**config.mk**
```make
export PLATFORM = asap7
export DESIGN_NAME = tx_emu_driver
export DESIGN_NICKNAME = d
export VERILOG_FILES = /design/src/rtl/tx_emu_driver.sv
export SDC_FILE = /design/constraint.sdc
export NUM_CORES = 1
export LEC_CHECK = 0
export BUFFER_PORTS_ARGS = -buffer_cell BUFx2_ASAP7_75t_R
export CAP_MARGIN = 20
export CORE_MARGIN = 2.5
export CORE_UTILIZATION = 65
export CORNER = TC
export DETAILED_ROUTE_END_ITERATION = 7
export PLACE_DENSITY = 0.92
export SETUP_SLACK_MARGIN = 20.0
export SYNTH_ARGS = -nofsm -noshare
export SYNTH_HDL_FRONTEND = slang
export SYNTH_SLANG_ARGS = --single-unit
export TNS_END_PERCENT = 100
```
**constraint.sdc**
```tcl
# times in ps, capacitances in fF
create_clock -name clk -period 2460 [get_ports clk]
set_input_delay 492 -clock clk [delete_from_list [all_inputs] [get_ports clk]]
set_output_delay 492 -clock clk [all_outputs]
set_load 5 [all_outputs]
```
**src/rtl/tx_emu_driver.sv**
```systemverilog
// Emulated serial transmitter: bit FIFO -> +/-1 symbols -> FFE, one output sample per UI.
// Tracks UI time against the emulator timestep and requests the step landing on the next UI edge.
module tx_emu_driver #(
    parameter int DT_WIDTH   = 27,
    parameter int UI_LEN     = 62500,
    parameter int NUM_TAPS   = 3,
    parameter int TAP_WIDTH  = 8,
    parameter int OUT_WIDTH  = 16,
    parameter int FIFO_DEPTH = 8
) (
    input  logic                            clk,
    input  logic                            rst_n,
    input  logic                            cke,
    input  logic signed [DT_WIDTH-1:0]      dt,
    output logic signed [DT_WIDTH-1:0]      dt_req,
    input  logic                            din,
    input  logic                            din_valid,
    output logic                            din_ready,
    input  logic [NUM_TAPS*TAP_WIDTH-1:0]   taps,
    output logic signed [OUT_WIDTH-1:0]     out,
    output logic                            out_valid,
    output logic                            underflow,
    output logic                            dt_err
);

    localparam int PTR_W = (FIFO_DEPTH > 2) ? $clog2(FIFO_DEPTH) : 1;
    localparam int CNT_W = PTR_W + 1;
    localparam int HW    = 2 * NUM_TAPS;
    localparam logic signed [DT_WIDTH-1:0] UI_LEN_C = DT_WIDTH'(UI_LEN);
    localparam logic signed [DT_WIDTH-1:0] DT_ZERO  = {DT_WIDTH{1'b0}};
    localparam logic [1:0] SYM_IDLE = 2'b00;
    localparam logic [1:0] SYM_POS  = 2'b01;
    localparam logic [1:0] SYM_NEG  = 2'b11;

    // Symbols are 2-bit two's complement; the product tap*symbol is just add, subtract or skip.
    function automatic logic signed [OUT_WIDTH-1:0] ffe_sum(
        input logic [NUM_TAPS*TAP_WIDTH-1:0] tp,
        input logic [HW-1:0]                 hs
    );
        logic signed [OUT_WIDTH-1:0] acc;
        logic signed [OUT_WIDTH-1:0] tap_ext;
        logic        [TAP_WIDTH-1:0] t;
        acc = {OUT_WIDTH{1'b0}};
        for (int k = 0; k < NUM_TAPS; k++) begin
            t       = tp[k*TAP_WIDTH +: TAP_WIDTH];
            tap_ext = {{(OUT_WIDTH-TAP_WIDTH){t[TAP_WIDTH-1]}}, t};
            case (hs[2*k +: 2])
                SYM_POS: acc = acc + tap_ext;
                SYM_NEG: acc = acc - tap_ext;
                default: acc = acc;
            endcase
        end
        return acc;
    endfunction

    logic signed [DT_WIDTH-1:0]  t_rem_r;
    logic signed [DT_WIDTH-1:0]  dt_eff_s;
    logic signed [DT_WIDTH-1:0]  t_rem_nxt_s;
    logic                        dt_bad_s;
    logic                        edge_s;
    logic [FIFO_DEPTH-1:0]       mem_r;
    logic [PTR_W-1:0]            wr_ptr_r;
    logic [PTR_W-1:0]            rd_ptr_r;
    logic [CNT_W-1:0]            count_r;
    logic                        empty_s;
    logic                        push_s;
    logic                        pop_s;
    logic [1:0]                  sym_s;
    // Only h[0..NUM_TAPS-2] must be kept: the oldest symbol drops out at every edge.
    logic [HW-3:0]               hist_r;
    logic [HW-1:0]               hist_nxt_s;
    logic signed [OUT_WIDTH-1:0] out_r;
    logic                        out_valid_r;
    logic                        underflow_r;
    logic                        dt_err_r;

    // Clip the applied timestep to [0, t_rem] and detect a UI edge.
    always_comb begin
        dt_eff_s = dt;
        dt_bad_s = 1'b0;
        if (dt < DT_ZERO) begin
            dt_eff_s = DT_ZERO;
            dt_bad_s = 1'b1;
        end else if (dt > t_rem_r) begin
            dt_eff_s = t_rem_r;
            dt_bad_s = 1'b1;
        end else begin
            dt_eff_s = dt;
            dt_bad_s = 1'b0;
        end
        t_rem_nxt_s = t_rem_r - dt_eff_s;
        edge_s      = cke && (t_rem_nxt_s == DT_ZERO);
    end

    assign din_ready = (count_r != CNT_W'(FIFO_DEPTH));
    assign empty_s   = (count_r == {CNT_W{1'b0}});
    assign push_s    = din_valid && din_ready;
    // Pop decision uses the registered count, so a same-cycle push cannot bypass to the edge.
    assign pop_s     = edge_s && !empty_s;

    // Select the symbol entering the history at an edge.
    always_comb begin
        sym_s = SYM_IDLE;
        if (empty_s) begin
            sym_s = SYM_IDLE;
        end else if (mem_r[rd_ptr_r]) begin
            sym_s = SYM_POS;
        end else begin
            sym_s = SYM_NEG;
        end
        hist_nxt_s = {hist_r, sym_s};
    end

    // Bit FIFO storage, pointers and occupancy; push is independent of cke.
    always_ff @(posedge clk or negedge rst_n) begin
        if (!rst_n) begin
            mem_r    <= {FIFO_DEPTH{1'b0}};
            wr_ptr_r <= {PTR_W{1'b0}};
            rd_ptr_r <= {PTR_W{1'b0}};
            count_r  <= {CNT_W{1'b0}};
        end else begin
            if (push_s) begin
                mem_r[wr_ptr_r] <= din;
                wr_ptr_r        <= wr_ptr_r + PTR_W'(1);
            end
            if (pop_s) begin
                rd_ptr_r <= rd_ptr_r + PTR_W'(1);
            end
            case ({push_s, pop_s})
                2'b10:   count_r <= count_r + CNT_W'(1);
                2'b01:   count_r <= count_r - CNT_W'(1);
                default: count_r <= count_r;
            endcase
        end
    end

    // UI timer and timestep error flag.
    always_ff @(posedge clk or negedge rst_n) begin
        if (!rst_n) begin
            t_rem_r  <= UI_LEN_C;
            dt_err_r <= 1'b0;
        end else if (cke) begin
            t_rem_r <= edge_s ? UI_LEN_C : t_rem_nxt_s;
            if (dt_bad_s) begin
                dt_err_r <= 1'b1;
            end
        end
    end

    // Symbol history, FFE output sample and its one-cycle strobe.
    always_ff @(posedge clk or negedge rst_n) begin
        if (!rst_n) begin
            hist_r      <= {(HW-2){1'b0}};
            out_r       <= {OUT_WIDTH{1'b0}};
            out_valid_r <= 1'b0;
            underflow_r <= 1'b0;
        end else begin
            out_valid_r <= edge_s;
            if (edge_s) begin
                hist_r <= hist_nxt_s[HW-3:0];
                out_r  <= ffe_sum(taps, hist_nxt_s);
                if (empty_s) begin
                    underflow_r <= 1'b1;
                end
            end
        end
    end

    assign dt_req    = t_rem_r;
    assign out       = out_r;
    assign out_valid = out_valid_r;
    assign underflow = underflow_r;
    assign dt_err    = dt_err_r;

endmodule

```
Word level (Yosys, flattened, before mapping)
Cells that the tools add are included.

cells by class
  mux-type cells = 18
  order comparisons = 5
  reductions and logical operators = 10
  equal/unequal tests = 9
  add/subtract/negate cells = 10

operators with widths
  operator             number
  $pmux 16 s2          3
  $mux 27              3
  $add 16x8->16        2
  $mux 16              2
  $sub 16x8->16        2
  $gt 27x27->1         1
  $logic_not 27->1     1
  $lt 27x1->1 const B  1
  $sub 27x27->27       1
  $sub 1x8->9 const A  1
  $bwmux 8             1
  $eq 2x1->1 const B   4
  $eq 2x2->1 const B   4
  $lt 3x4->1 const B   2
  $pmux 4 s2           1
  $add 3x1->3 const B  2
  $add 4x1->4 const B  1
  $logic_and 1x1->1    4
  $logic_not 4->1      1
  $mux 1               4
  $mux 2               2
  $ne 4x4->1 const B   1
  $reduce_and 2->1     2
  $sub 4x1->4 const B  1
  5 further kinds      5

word-level totals
  bits in registers = 68
  bits of input ports = 56
  logic and storage cells = 62

Depth between registers and ports, before layout
Gate-level depths: netlist of run 1.

  depth after elaboration = 12
  gate-level depth with buffers = 25
  depth with buffers taken out = 24

Worst setup path before layout of run 1
Ideal clock, no wire load.

  kind = input-to-reg
  start point = input port dt[22]
  end point = register count_r[1]
  data arrival time = 1176.3 ps
  setup slack = 1259.7 ps
  path buffers = 3
  cell stages on the path = 22
  setup time = 24.0 ps
  cell sequence = BUFx3 > XOR2x2 > AND5x1 > AND5x2 > OA31x2 > OR3x2 > BUFx6f > OAI22x1 > OR3x1 > AO222x2 > AO21x2 > XNOR2x2 > AND5x1 > AND5x1 > AND5x2 > AND3x1 > BUFx6f > AND2x2 > FAx1 > NAND2x1 > AOI21x1 > NOR3x1

between the ends
  word-level cells in the longest chain between the ends = 9
  elaborated cells on any way between the ends = 12
  classes of those cells = 1 x add/sub; 2 x order compare; 2 x eq/ne; 3 x mux; 4 x reduce/logical

RTL lines
  item                                                    RTL line  source
  start, declared                                         14        input logic signed [DT_WIDTH-1:0] dt,
  $gt 27x27->1                                            84        end else if (dt > t_rem_r) begin
  $mux 27                                                 84
  $mux 27 (*)                                             81        if (dt < DT_ZERO) begin
  $sub 27x27->27 (*)                                      91        t_rem_nxt_s = t_rem_r - dt_eff_s;
  $logic_not 27->1 (*)                                    92        edge_s = cke && (t_rem_nxt_s == DT_ZERO);
  $logic_and 1x1->1 (*)                                   92
  $logic_and 1x1->1 (*)                                   99        assign pop_s = edge_s && !empty_s;
  $eq 2x1->1 / $eq 2x2->1 (equally long branches)         129       case ({push_s, pop_s})
  $pmux 4 s2 / $reduce_bool 2->1 (equally long branches)  n/a
  end signal, assigned                                    130       2'b10: count_r <= count_r + CNT_W'(1);
  end signal, assigned                                    131       2'b01: count_r <= count_r - CNT_W'(1);
  end signal, assigned                                    132       default: count_r <= count_r;
  end, declared                                           64        logic [CNT_W-1:0] count_r;

Mark *: on every way between the ends. The rest lies on a longest branch, timed or not.
A chain may end at the register's enable or synchronous reset.

Worst setup path in the final report of run 1
  start point = input port dt[24]
  end point = register count_r[2]

Same word-level chain as after synthesis.

==> parameters.txt, run 1 <==
Parameter                              Value

Synth
  Dominant register cell in the synthesized netlist    DFFASRHQNx1_ASAP7_75t_R
  Yosys cell types    48
  Cell accounting for the most synthesized area    DFFASRHQNx1_ASAP7_75t_R
  Complex-gate fraction of the synthesized area    0.278
  Leading post-synthesis cells by instance count    91 x INVx1_ASAP7_75t_R, 87 x NAND2x1_ASAP7_75t_R, 78 x AO21x1_ASAP7_75t_R, 78 x OA21x2_ASAP7_75t_R, 62 x DFFASRHQNx1_ASAP7_75t_R
  Post-synthesis async set-or-reset flop share    1.00
  Synthesized flop and latch total    62
  Number of warnings reported in the yosys synthesis log    1
  Fraction of synthesized cell area taken by the top area cell type    0.200
  Synthesized area    117 um^2
  Instance count of the mapped netlist    960
  Basic-gate share of the synthesized area counting and, or, nand and nor cells    0.256
  Most frequent cell after synthesis    INVx1_ASAP7_75t_R
  Post-synthesis share of cell area spent on full adders, half adders and majority gates    0.0488
  Ranking of synthesized cells by area    DFFASRHQNx1_ASAP7_75t_R 20%, XNOR2x2_ASAP7_75t_R 7.9%, OA21x2_ASAP7_75t_R 6.8%, NAND2x1_ASAP7_75t_R 6.5%, AO21x1_ASAP7_75t_R 5.8%
  Share of the yosys chip area belonging to registers    0.200
  Xor-xnor portion of the synthesized cell area    0.128
  Avg Synthesized Cell Area    0.122 um^2
  Largest family of logic cells by synthesized area    compound AO/OA/AOI/OAI gates

Timing
  Endpoints failing hold    0
  Transition time of the tightest slew-check pin    208 ps
  Maximum achievable frequency    820 MHz
  TNS Setup    0 ps
  Final hold slack    about 57 ps
  Total setup violations reported at the end of the flow    0
  Max Transition Viols Final    0
  Slew headroom    0.350
  Final Cycle Share    0.496
  Fin Clk Skew    between 6 and 7 ps
  Time the final worst path needs with I/O delays and setup    between 1000 and 1500 ps
  Setup repair after global routing missed its margin    no
  Final setup slack of the worst path    between 1000 and 1500 ps

CTS
  Level count of the clock H-tree    3
  Cts hold-fix bufs    0
  CTS tree    done
  Number of buffers added for setup after CTS    0
  Num Clock Sinks    62
  Max Buffers Root-to-Sink    2
  Register clock-pin slew on the reported worst setup and hold paths    24 ps
  Clk root buf    BUFx4_ASAP7_75t_R
  Number of buffers inserted during clock tree synthesis    9
  Resize count post-CTS    0
  Clock latency on the worst-skew pair    66 ps

Worst setup path
  CP Data Arrival Time    1266 ps
  Endpoint of the worst-slack reg-to-reg timing path    count_r[2]
  Critical Path Sink Type    register
  Category of the worst setup path launch point    input port
  Data required time of the worst path    roughly 2500 ps
  Reg2reg start    dt_req[15]
  Biggest fanout along the worst timing path    15
  Reg2reg setup slack    approximately 1600 ps
  Type of the setup path with the least slack    in2reg
  Depth of the worst register-to-register path    19

Pwr
  Total Power    0.316 mW
  Sw Pwr    0.149 mW
  Switching power as a share of total power    0.472
  Sequential share of power    0.198
  Gate power share    0.726
  Leakage power    90.5 nW
  Maximum ir drop on the vdd rail    around 0.63 mV
  Total power density per cell area    2500 nW/um^2
  Internal Pwr Total    0.167 mW
  Part of the power in the clock network    0.075

Floorplan
  Die area    340 um^2
  Core area    between 150 and 200 um^2
  I/O Pins    ~100
  Std cell rows    49
  Die Span Y    18.4 um
  Width of the chip    18.4 um
  Effective utilization at floorplan    0.662

Worst hold path
  Number of instances on the worst hold path    1
  Worst hold path class    reg2reg
  Worst hold endpoint    hist_r[3]
  Hold Crit Start    hist_r[3]

Placed design
  Detailed placer's ending HPWL    2130 um
  Number of placed instances with taps included    1152
  Weighted congestion at the end of routability-driven global placement    0.619
  Setup slack at placement    1178 ps
  Total placed instance area    124 um^2
  Port Buf Inserts    102

Route
  Total wirelength of the detailed-routed design    2610 um
  First DRT Iteration DRCs    275
  M3 Routed Length    1290 um
  Vias post-DR    8937
  Post-route M2 wirelength    892 um
  DRT Pass-1 Iters    4
  Residual DRC    0
  Via density per instance    7.65
  Detailed-route wire length per cell    around 2.2 um
  Sum of M4 wire segment lengths after detailed routing    324 um
  Number of nets with antenna violations after detailed routing    0

Finish
  Area Growth Syn to Fin    7.55%
  Total Nets Final    1133
  Final standard cell area without fillers    roughly 130 um^2
  Fraction of layout instances using a drive strength above 1    0.432
  Final Instance Count excl. Fillers    1168
  Filler Cells Inserted    between 900 and 1000
  Number of antenna diodes    0
  Utilization after layout    0.712

Global route
  Vias in the first global route    8333
  Leftover overflow at the end of global routing    0
  GRT busiest layer    M2
  Global-route M2 utilization    0.201
  Total Routing Usage GR    0.0912
  Global Route M4 Usage    0.0295
  M3 Resource Use GR    0.187
  Maximum number of pins on one net before global-route repair    63
  Global-route wire length before repair    4130 um

Run status
  Status    finished, final reports clean

Flow run
  Max-cap violations    0
[area by class of cell]
type                            instances  area (um^2)  share of cell area
Timing Repair Buffer                  104         7.61              0.0603
Sequential cell                        62         23.5               0.186
Clock buffer                           11         1.30              0.0103
Tie cell                               62         2.71              0.0215
Clock inverter                          5        0.700             0.00554
Inverter                               93         4.10              0.0325
Tap cell                               98         2.86              0.0226
Multi-Input combinational cell        733         83.5               0.661
[layout by cell type, fill, tap and decap left out, types with 7 or more instances in the layout]
cell type and n:
FAx1_ASAP7_75t_R 12, XNOR2x2_ASAP7_75t_R 58, MAJx2_ASAP7_75t_R 25, BUFx4_ASAP7_75t_R 9, AOI22x1_ASAP7_75t_R 7, OA211x2_ASAP7_75t_R 24, OA21x2_ASAP7_75t_R 78, AO221x1_ASAP7_75t_R 7
OAI21x1_ASAP7_75t_R 22, AOI211x1_ASAP7_75t_R 8, AND4x1_ASAP7_75t_R 15, XOR2x2_ASAP7_75t_R 29, NOR2x1_ASAP7_75t_R 30, AND2x2_ASAP7_75t_R 56, DFFASRHQNx1_ASAP7_75t_R 62, AND3x1_ASAP7_75t_R 30
AO22x1_ASAP7_75t_R 9, INVx1_ASAP7_75t_R 91, OR3x1_ASAP7_75t_R 39, NAND2x1_ASAP7_75t_R 87, OR2x2_ASAP7_75t_R 34, TIEHIx1_ASAP7_75t_R 62, AOI21x1_ASAP7_75t_R 12, OA22x2_ASAP7_75t_R 11
OR4x1_ASAP7_75t_R 8, AO21x1_ASAP7_75t_R 78, BUFx2_ASAP7_75t_R 102
[sequential cells by signal (all words and copies together) (netlist names), 3 cells and up]
signal,cells
count_r,4
dt_req,27
wr_ptr_r,3
rd_ptr_r,3
mem_r,8
hist_r,4
out,10
[cells by family after synthesis]
| kind of cell | Yosys count |
|---|---|
| XOR/XNOR | 93 |
| flip-flops | 62 |
| adder cells (fa/ha/maj) | 37 |
| AND/OR/NAND/NOR | 322 |
| buffers and inverters | 164 |
| other | 1 |
| AO/OA/AOI/OAI | 281 |
[layer usage]
layer  part of all wire  vias to the layer above
M2                 0.34                     4822
M4                 0.12                       84
M1                    -                     3402
M5                0.039                        0
M6                    0                        0
M3                 0.49                      629
M7                    0                        -
[power groups by stage]
stage          clock, mW  sequential (mW)  combinational, mW
2_1_floorplan          0           0.0470              0.223
3_3_place_gp           0           0.0627              0.225
3_5_place_dp           0           0.0628              0.228
4_1_cts           0.0238           0.0622              0.229
5_1_grt           0.0250           0.0637              0.239
6_report          0.0238           0.0627              0.230
[worst max-delay path by stage]
stage                 from          to  slack, ps  depth (start not counted)
global placement    dt[24]  count_r[1]       1189                         19
floorplan           dt[22]  count_r[1]       1260                         22
detailed placement  dt[24]  count_r[1]       1178                         19
global route        dt[24]  count_r[2]       1225                         20
CTS                 dt[24]  count_r[2]       1250                         19
finish              dt[24]  count_r[2]       1241                         19
[critical path: stages]
cell	delay [ps]
BUFx2_ASAP7_75t_R	26
XNOR2x2_ASAP7_75t_R	39
OR4x1_ASAP7_75t_R	47
OR5x1_ASAP7_75t_R	49
OR5x1_ASAP7_75t_R	59
AND2x4_ASAP7_75t_R	36
OR3x1_ASAP7_75t_R	38
AO222x2_ASAP7_75t_R	52
AO21x2_ASAP7_75t_R	36
XNOR2x2_ASAP7_75t_R	34
AND5x1_ASAP7_75t_R	38
AND5x1_ASAP7_75t_R	41
AND5x2_ASAP7_75t_R	55
AND3x1_ASAP7_75t_R	64
AND2x2_ASAP7_75t_R	37
FAx1_ASAP7_75t_R	33
AND5x1_ASAP7_75t_R	39
OAI21x1_ASAP7_75t_R	15
OA31x2_ASAP7_75t_R	29
Note: power is estimated with default switching activity, not from simulation.
==> run 2, diff against run 1 <==
- CORE_UTILIZATION: 65 -> 55
- PLACE_DENSITY: 0.92 -> 0.83
- clock period: 2460 -> 1080 ps (I/O delays scaled with it)
==> run 2 against run 1 <==
Compared with the run above: via count increased by 0.18%; sequential power increased by 130%; critical path depth increased by 1; die area increased by 13%; flip-flop and latch count unchanged.
==> parameters.txt, run 2 (same netlist as run 1, synthesis figures left out) <==
Parameter                              Value

CTS
  Max Buffers Root-to-Sink    2 (unchanged)
  Number of buffers added for setup after CTS    0 (unchanged)
  Resize count post-CTS    0 (unchanged)
  Number of buffers inserted during clock tree synthesis    9 (unchanged)
  CTS tree    done (unchanged)
  Num Clock Sinks    62 (unchanged)
  Clock latency on the worst-skew pair    64 ps (was 66 ps)
  Level count of the clock H-tree    3 (unchanged)
  Cts hold-fix bufs    0 (unchanged)
  Register clock-pin slew on the reported worst setup and hold paths    18 ps (was 24 ps)
  Clk root buf    BUFx4_ASAP7_75t_R (unchanged)

Placed design
  Detailed placer's ending HPWL    2100 um (was 2130 um)
  Port Buf Inserts    102 (unchanged)
  Number of placed instances with taps included    1163 (was 1152)
  Weighted congestion at the end of routability-driven global placement    0.605 (was 0.619)
  Setup slack at placement    119 ps (was 1178 ps)

Route
  Residual DRC    0 (unchanged)
  M3 Routed Length    1260 um (was 1290 um)
  First DRT Iteration DRCs    175 (was 275)
  Via density per instance    7.61 (was 7.65)
  Detailed-route wire length per cell    2.20 um (was 2.24 um)
  Post-route M2 wirelength    928 um (was 892 um)
  DRT Pass-1 Iters    4 (unchanged)
  Number of nets with antenna violations after detailed routing    0 (unchanged)
  Sum of M4 wire segment lengths after detailed routing    292 um (was 324 um)
  Vias post-DR    8953 (was 8937)
  Total wirelength of the detailed-routed design    2590 um (was 2610 um)

Floorplan
  Die Span Y    19.6 um (was 18.4 um)
  Die area    384 um^2 (was 340 um^2)
  I/O Pins    103 (unchanged)
  Effective utilization at floorplan    0.565 (was 0.662)
  Std cell rows    53 (was 49)
  Width of the chip    19.6 um (was 18.4 um)
  Core area    208 um^2 (was 177 um^2)

Timing
  Setup repair after global routing missed its margin    no (unchanged)
  Time the final worst path needs with I/O delays and setup    902 ps
  Final Cycle Share    0.836
  Final setup slack of the worst path    178 ps (was 1241 ps)
  Total setup violations reported at the end of the flow    0 (unchanged)
  Slew headroom    0.289 (was 0.350)
  Maximum achievable frequency    1110 MHz
  Fin Clk Skew    5.91 ps (was 6.25 ps)
  Max Transition Viols Final    0 (unchanged)
  Endpoints failing hold    0 (unchanged)
  Transition time of the tightest slew-check pin    228 ps (was 208 ps)
  Final hold slack    55.8 ps (was 56.7 ps)
  TNS Setup    0 ps (unchanged)

Worst setup path
  Sequence of cells on the critical path    BUFx2, XOR2x2, AND5x1, AND5x2, OA31x2, OR3x2, OA21x2, OA211x2, AO21x1, NAND2x1, OR3x1, OA221x2, XOR2x2, AND4x1, AND3x1, AND2x2, FAx1, AND5x1, OAI21x1, OA31x2 (was BUFx2, XNOR2x2, OR4x1, OR5x1, OR5x1, AND2x4, OR3x1, AO222x2, AO21x2, XNOR2x2, AND5x1, AND5x1, AND5x2, AND3x1, AND2x2, FAx1, AND5x1, OAI21x1, OA31x2)
  CP Data Arrival Time    945 ps (was 1266 ps)
  Category of the worst setup path launch point    input port (unchanged)
  Family with the most delay on the worst path    simple AND/OR/NAND/NOR gates (unchanged)
  Biggest fanout along the worst timing path    23 (was 15)
  Crit path buffers/inverters    1 (unchanged)
  Type of the setup path with the least slack    in2reg (unchanged)
  Slowest cell on the critical path    OA21x2_ASAP7_75t_R (was AND3x1_ASAP7_75t_R)
  Crit path largest cell delay    70 ps (was 64 ps)
  Critical Path Sink Type    register (unchanged)
  Data required time of the worst path    1122 ps (was 2507 ps)

Flow run
  Max-cap violations    0 (unchanged)

Finish
  Most frequent cells in the layout    102 x BUFx2_ASAP7_75t_R, 91 x INVx1_ASAP7_75t_R, 87 x NAND2x1_ASAP7_75t_R (unchanged)
  Total Nets Final    1136 (was 1133)
  Flip-flop count of the largest register, all copies and words added    27 (unchanged)
  Area used by multi-input combinational logic    83.5 um^2 (unchanged)
  Number of antenna diodes    0 (unchanged)
  Final Instance Count excl. Fillers    1176 (was 1168)
  Area taken by flip-flops and latches    23.5 um^2 (unchanged)
  Filler Cells Inserted    1170 (was 931)
  Utilization after layout    0.608 (was 0.712)
  Commonest non-fill, non-tap cell in the layout    BUFx2_ASAP7_75t_R (unchanged)
  Fraction of layout instances using a drive strength above 1    0.432 (unchanged)
  Area Growth Syn to Fin    7.70% (was 7.55%)

Pwr
  Maximum ir drop on the vdd rail    1.39 mV (was 0.633 mV)
  Leakage power    90.9 nW (was 90.5 nW)
  Total power density per cell area    5670 nW/um^2 (was 2500 nW/um^2)

Run status
  Status    finished, final reports clean (unchanged)

Global route
  Maximum number of pins on one net before global-route repair    63 (unchanged)
  Vias in the first global route    7996 (was 8333)
  Total Routing Usage GR    0.0791 (was 0.0912)
  Global-route wire length before repair    4020 um (was 4130 um)
  Leftover overflow at the end of global routing    0 (unchanged)

Worst hold path
  Worst hold path class    reg2reg (unchanged)
-- run 2: cell type report --
cell class,instances,share of cell area
multi-input combinational,733,0.660
sequential,62,0.186
timing repair buffer,107,0.0623
inverter,93,0.0324
tap,106,0.0245
tie,62,0.0215
clock buffer,13,0.0133
-- run 2: path summary, 6_finish.rpt --
check | startpoint | endpoint | slack, ps | depth (start not counted)
max reg2reg | dt_req[6] | count_r[2] | 250 | 19
min in group asynchronous | rst_n | dt_req[3] | 185 | 2
max in group asynchronous | rst_n | dt_req[15] | 780 | 2
min | hist_r[3] | hist_r[3] | 56 | 1
min reg2reg | hist_r[3] | hist_r[3] | 56 | 1
max | dt[24] | count_r[2] | 178 | 20
-- run 2: stage by stage --
step	power, mW	area (um^2)
after detailed placement	0.662	125
after global placement	0.657	125
after global routing	0.742	126
after floorplan	0.615	120
after CTS	0.714	126
final	0.716	126
-- run 2: routing by layer --
| metal | GRT usage | vias up | part of all wire |
|---|---|---|---|
| M1 | - | 3409 | - |
| M2 | 0.179 | 4848 | 0.36 |
| M3 | 0.159 | 608 | 0.49 |
| M4 | 0.0222 | 86 | 0.11 |
| M5 | 0.0233 | 2 | 0.039 |
| M6 | 0 | 0 | 0.00077 |
| M7 | 0 | - | 0 |
-- run 2: where the power goes --
group | leakage (nW) | switching [mW] | internal [mW]
clock network | 2.17 | 0.0242 | 0.0288
registers | 10.7 | 0.0503 | 0.0920
logic | 78.0 | 0.257 | 0.264
==> run 3, diff against run 2 <==
- ABC_AREA: not set -> 1
- CORE_UTILIZATION: 55 -> 61
- PLACE_DENSITY: 0.83 -> 0.87
- clock period: 1080 -> 940 ps (I/O delays scaled with it)
==> run 3 against run 2 <==
Compared with the run above: wire length increased by 3.9%; final area increased by 8.6%; clock-buffer cell count unchanged; sequential share of layout area decreased by 1.5 points; power increased by 33%; die area decreased by 2.3%; cell count increased by 16%; flip-flop and latch count unchanged; critical path depth increased by 10; largest cell class unchanged.
==> parameters.txt, run 3 <==
Parameter                              Value

Global route
  Vias in the first global route    8648 (was 7996)
  Leftover overflow at the end of global routing    0 (unchanged)
  Maximum number of pins on one net before global-route repair    63 (unchanged)
  Total Routing Usage GR    0.0852 (was 0.0791)
  Global-route wire length before repair    4260 um (was 4020 um)

Synth
  Yosys cell types    41 (was 48)
  Avg Synthesized Cell Area    0.113 um^2 (was 0.122 um^2)
  Post-synthesis async set-or-reset flop share    1.00 (unchanged)
  Number of warnings reported in the yosys synthesis log    1 (unchanged)
  Fraction of synthesized cell area taken by the top area cell type    0.186 (was 0.200)
  Synthesized flop and latch total    62 (unchanged)
  Share of the yosys chip area belonging to registers    0.186 (was 0.200)
  Ranking of synthesized cells by area    DFFASRHQNx1_ASAP7_75t_R 19%, NOR2x1_ASAP7_75t_R 14%, NAND2x1_ASAP7_75t_R 8.2%, XOR2x2_ASAP7_75t_R 8.0%, OAI21x1_ASAP7_75t_R 6.9% (was DFFASRHQNx1_ASAP7_75t_R 20%, XNOR2x2_ASAP7_75t_R 7.9%, OA21x2_ASAP7_75t_R 6.8%, NAND2x1_ASAP7_75t_R 6.5%, AO21x1_ASAP7_75t_R 5.8%)
  Leading post-synthesis cells by instance count    200 x NOR2x1_ASAP7_75t_R, 180 x INVx1_ASAP7_75t_R, 118 x NAND2x1_ASAP7_75t_R (was 91 x INVx1_ASAP7_75t_R, 87 x NAND2x1_ASAP7_75t_R, 78 x AO21x1_ASAP7_75t_R, 78 x OA21x2_ASAP7_75t_R, 62 x DFFASRHQNx1_ASAP7_75t_R)
  Dominant register cell in the synthesized netlist    DFFASRHQNx1_ASAP7_75t_R (unchanged)
  Instance count of the mapped netlist    1113 (was 960)
  Synthesized area    126 um^2 (was 117 um^2)
  Cell accounting for the most synthesized area    DFFASRHQNx1_ASAP7_75t_R (unchanged)
  Most frequent cell after synthesis    NOR2x1_ASAP7_75t_R (was INVx1_ASAP7_75t_R)

Finish
  Flip-flop count of the largest register, all copies and words added    27 (unchanged)
  Final Instance Count excl. Fillers    1359 (was 1176)
  Utilization after layout    0.684 (was 0.608)
  Fraction of layout instances using a drive strength above 1    0.250 (was 0.432)
  Final standard cell area without fillers    137 um^2 (was 126 um^2)
  Number of antenna diodes    0 (unchanged)
  Area Growth Syn to Fin    8.85% (was 7.70%)
  Most frequent cells in the layout    200 x NOR2x1_ASAP7_75t_R, 180 x INVx1_ASAP7_75t_R, 118 x NAND2x1_ASAP7_75t_R (was 102 x BUFx2_ASAP7_75t_R, 91 x INVx1_ASAP7_75t_R, 87 x NAND2x1_ASAP7_75t_R)
  Commonest non-fill, non-tap cell in the layout    NOR2x1_ASAP7_75t_R (was BUFx2_ASAP7_75t_R)
  Total Nets Final    1318 (was 1136)

Timing
  Setup repair after global routing missed its margin    no (unchanged)
  Max Transition Viols Final    0 (unchanged)
  Maximum achievable frequency    about 1200 MHz
  Endpoints failing hold    0 (unchanged)
  Fin Clk Skew    4.48 ps (was 5.91 ps)
  Final hold slack    56.3 ps (was 55.8 ps)
  Slew headroom    0.213 (was 0.289)
  Transition time of the tightest slew-check pin    252 ps (was 228 ps)
  Time the final worst path needs with I/O delays and setup    ~860 ps
  Final Cycle Share    0.914
  Total setup violations reported at the end of the flow    0 (unchanged)
  TNS Setup    0 ps (unchanged)

Worst setup path
  Slowest cell on the critical path    FAx1_ASAP7_75t_R (was OA21x2_ASAP7_75t_R)
  Critical Path Sink Type    register (unchanged)
  Category of the worst setup path launch point    input port (unchanged)
  CP Data Arrival Time    905 ps (was 945 ps)
  Endpoint of the worst-slack reg-to-reg timing path    count_r[2] (unchanged)
  Biggest fanout along the worst timing path    27 (was 23)
  Cell with the most instances on the worst path    NOR2x1_ASAP7_75t_R
  Reg2reg setup slack    134 ps (was 250 ps)
  Type of the setup path with the least slack    in2reg (unchanged)
  Family with the most delay on the worst path    simple AND/OR/NAND/NOR gates (unchanged)
  Reg2reg start    dt_req[4] (was dt_req[6])
  Depth of the worst register-to-register path    28 (was 19)
  Crit path largest cell delay    43 ps (was 70 ps)
  Data required time of the worst path    986 ps (was 1122 ps)
  Crit path buffers/inverters    5 (was 1)

Worst hold path
  Hold Crit Start    out[0] (was hist_r[3])
  Number of instances on the worst hold path    1 (unchanged)
  Worst hold endpoint    out[0] (was hist_r[3])
  Worst hold path class    reg2reg (unchanged)

CTS
  Cts hold-fix bufs    0 (unchanged)
  CTS tree    done (unchanged)
  Number of buffers added for setup after CTS    0 (unchanged)
  Register clock-pin slew on the reported worst setup and hold paths    23 ps (was 18 ps)
  Num Clock Sinks    62 (unchanged)
  Level count of the clock H-tree    3 (unchanged)
  Clock latency on the worst-skew pair    65 ps (was 64 ps)
  Clk root buf    BUFx4_ASAP7_75t_R (unchanged)
  Number of buffers inserted during clock tree synthesis    9 (unchanged)
  Resize count post-CTS    0 (unchanged)
  Max Buffers Root-to-Sink    2 (unchanged)

Placed design
  Port Buf Inserts    102 (unchanged)
  Weighted congestion at the end of routability-driven global placement    0.620 (was 0.605)
  Number of placed instances with taps included    1343 (was 1163)
  Detailed placer's ending HPWL    2250 um (was 2100 um)
  Total placed instance area    135 um^2 (was 125 um^2)

Floorplan
  Core area    201 um^2 (was 208 um^2)
  Die area    376 um^2 (was 384 um^2)
  Die Span Y    19.4 um (was 19.6 um)
  Effective utilization at floorplan    0.628 (was 0.565)
  Width of the chip    19.4 um (was 19.6 um)
  Std cell rows    52 (was 53)
  I/O Pins    103 (unchanged)

Route
  Detailed-route wire length per cell    1.98 um (was 2.20 um)
  M3 Routed Length    1340 um (was 1260 um)
  Residual DRC    0 (unchanged)
  DRT Pass-1 Iters    4 (unchanged)
  Total wirelength of the detailed-routed design    2690 um (was 2590 um)
  Vias post-DR    9331 (was 8953)
  Sum of M4 wire segment lengths after detailed routing    327 um (was 292 um)
  Post-route M2 wirelength    920 um (was 928 um)
  Number of nets with antenna violations after detailed routing    0 (unchanged)
  First DRT Iteration DRCs    165 (was 175)
  Via density per instance    6.87 (was 7.61)

Pwr
  Sequential share of power    0.160 (was 0.199)
  Switching power as a share of total power    0.536 (was 0.463)
  Internal Pwr Total    0.443 mW (was 0.384 mW)
  Leakage power    93.7 nW (was 90.9 nW)
  Part of the power in the clock network    0.069 (was 0.074)
  Total power density per cell area    6950 nW/um^2 (was 5670 nW/um^2)
  Sw Pwr    0.511 mW (was 0.332 mW)
  Maximum ir drop on the vdd rail    2.22 mV (was 1.39 mV)
  Gate power share    0.770 (was 0.727)

Flow run
  Max-cap violations    0 (unchanged)

Run status
  Status    finished, final reports clean (unchanged)
==> run 3: cell count changes in the layout (fill, tap and decap cells not counted), moves of 15 or more <==
cell / delta
OR3x1_ASAP7_75t_R: -32
OA21x2_ASAP7_75t_R: -51
AND2x2_ASAP7_75t_R: -25
OR2x2_ASAP7_75t_R: -31
OA211x2_ASAP7_75t_R: -22
NAND2x1_ASAP7_75t_R: +31
NAND3x1_ASAP7_75t_R: +15
XOR2x2_ASAP7_75t_R: +34
NOR2x1_ASAP7_75t_R: +170
OAI21x1_ASAP7_75t_R: +53
INVx1_ASAP7_75t_R: +89
AOI21x1_ASAP7_75t_R: +55
XNOR2x2_ASAP7_75t_R: -30
MAJx2_ASAP7_75t_R: -22
==> run 3: per-stage QoR <==
| step | power, mW | worst slack, ps |
|---|---|---|
| CTS | 0.955 | 91.4 |
| global route | 0.994 | 57.6 |
| finish | 0.954 | 81.1 |
| floorplan | 0.819 | 93.3 |
| global placement | 0.881 | 33.5 |
| detailed placement | 0.887 | 20.4 |
==> run 3: kinds of logic after synthesis <==
logic type | count (synthesis) | share of synthesized area
flops | 62 | 0.186
buf+inv | 229 | 0.102
other cells | 1 | 0.000347
compound gates | 283 | 0.245
xor+xnor | 100 | 0.128
fa+ha+maj | 15 | 0.0225
simple gates | 423 | 0.317
==> run 3: cell type report <==
cell class,count,area (um^2)
flip-flops and latches,62,23.5
clock buffers,13,1.60
multi-input cells,821,89.8
repair buffers,111,8.34
clock inverters,3,0.277
well taps,104,3.03
fillers,1107,63.6
inverters,183,8.06
tie cells,62,2.71
==> run 3: power groups by stage <==
stage / logic, mW / clock network (mW) / registers [mW]
after floorplan: 0.689 / 0 / 0.130
after detailed placement: 0.732 / 0 / 0.155
final: 0.735 / 0.0662 / 0.153
after CTS: 0.735 / 0.0672 / 0.153
after global placement: 0.726 / 0 / 0.155
after global routing: 0.768 / 0.0701 / 0.156
==> run 3: worst max path at each step <==
stage	endpoint	startpoint	cells past startpoint
5_1_grt	count_r[2]	dt[17]	30
4_1_cts	count_r[2]	dt[24]	30
3_5_place_dp	count_r[2]	dt[24]	30
6_report	count_r[2]	dt[24]	30
2_1_floorplan	count_r[2]	dt[26]	32
3_3_place_gp	count_r[2]	dt[24]	30
==> run 3: worst reg2reg max path: cells and delay by family, from the launching register on <==
kind / cells / stage delay, ps
and+or+nand+nor: 16 / 322
buffers and inverters: 3 / 85
DFF: 1 / 93
adders and majority gates: 1 / 43
xor gates and xnor gates: 2 / 75
AOI/OAI and AO/OA: 6 / 171
==> run 3: per-layer routing <==
metal  vias to the layer above  GRT usage  share of wire
M7                           -          0              0
M6                           0          0              0
M5                           2     0.0261          0.037
M4                          79     0.0272           0.12
M3                         576      0.177           0.50
M2                        5009      0.183           0.34
M1                        3665          -              -
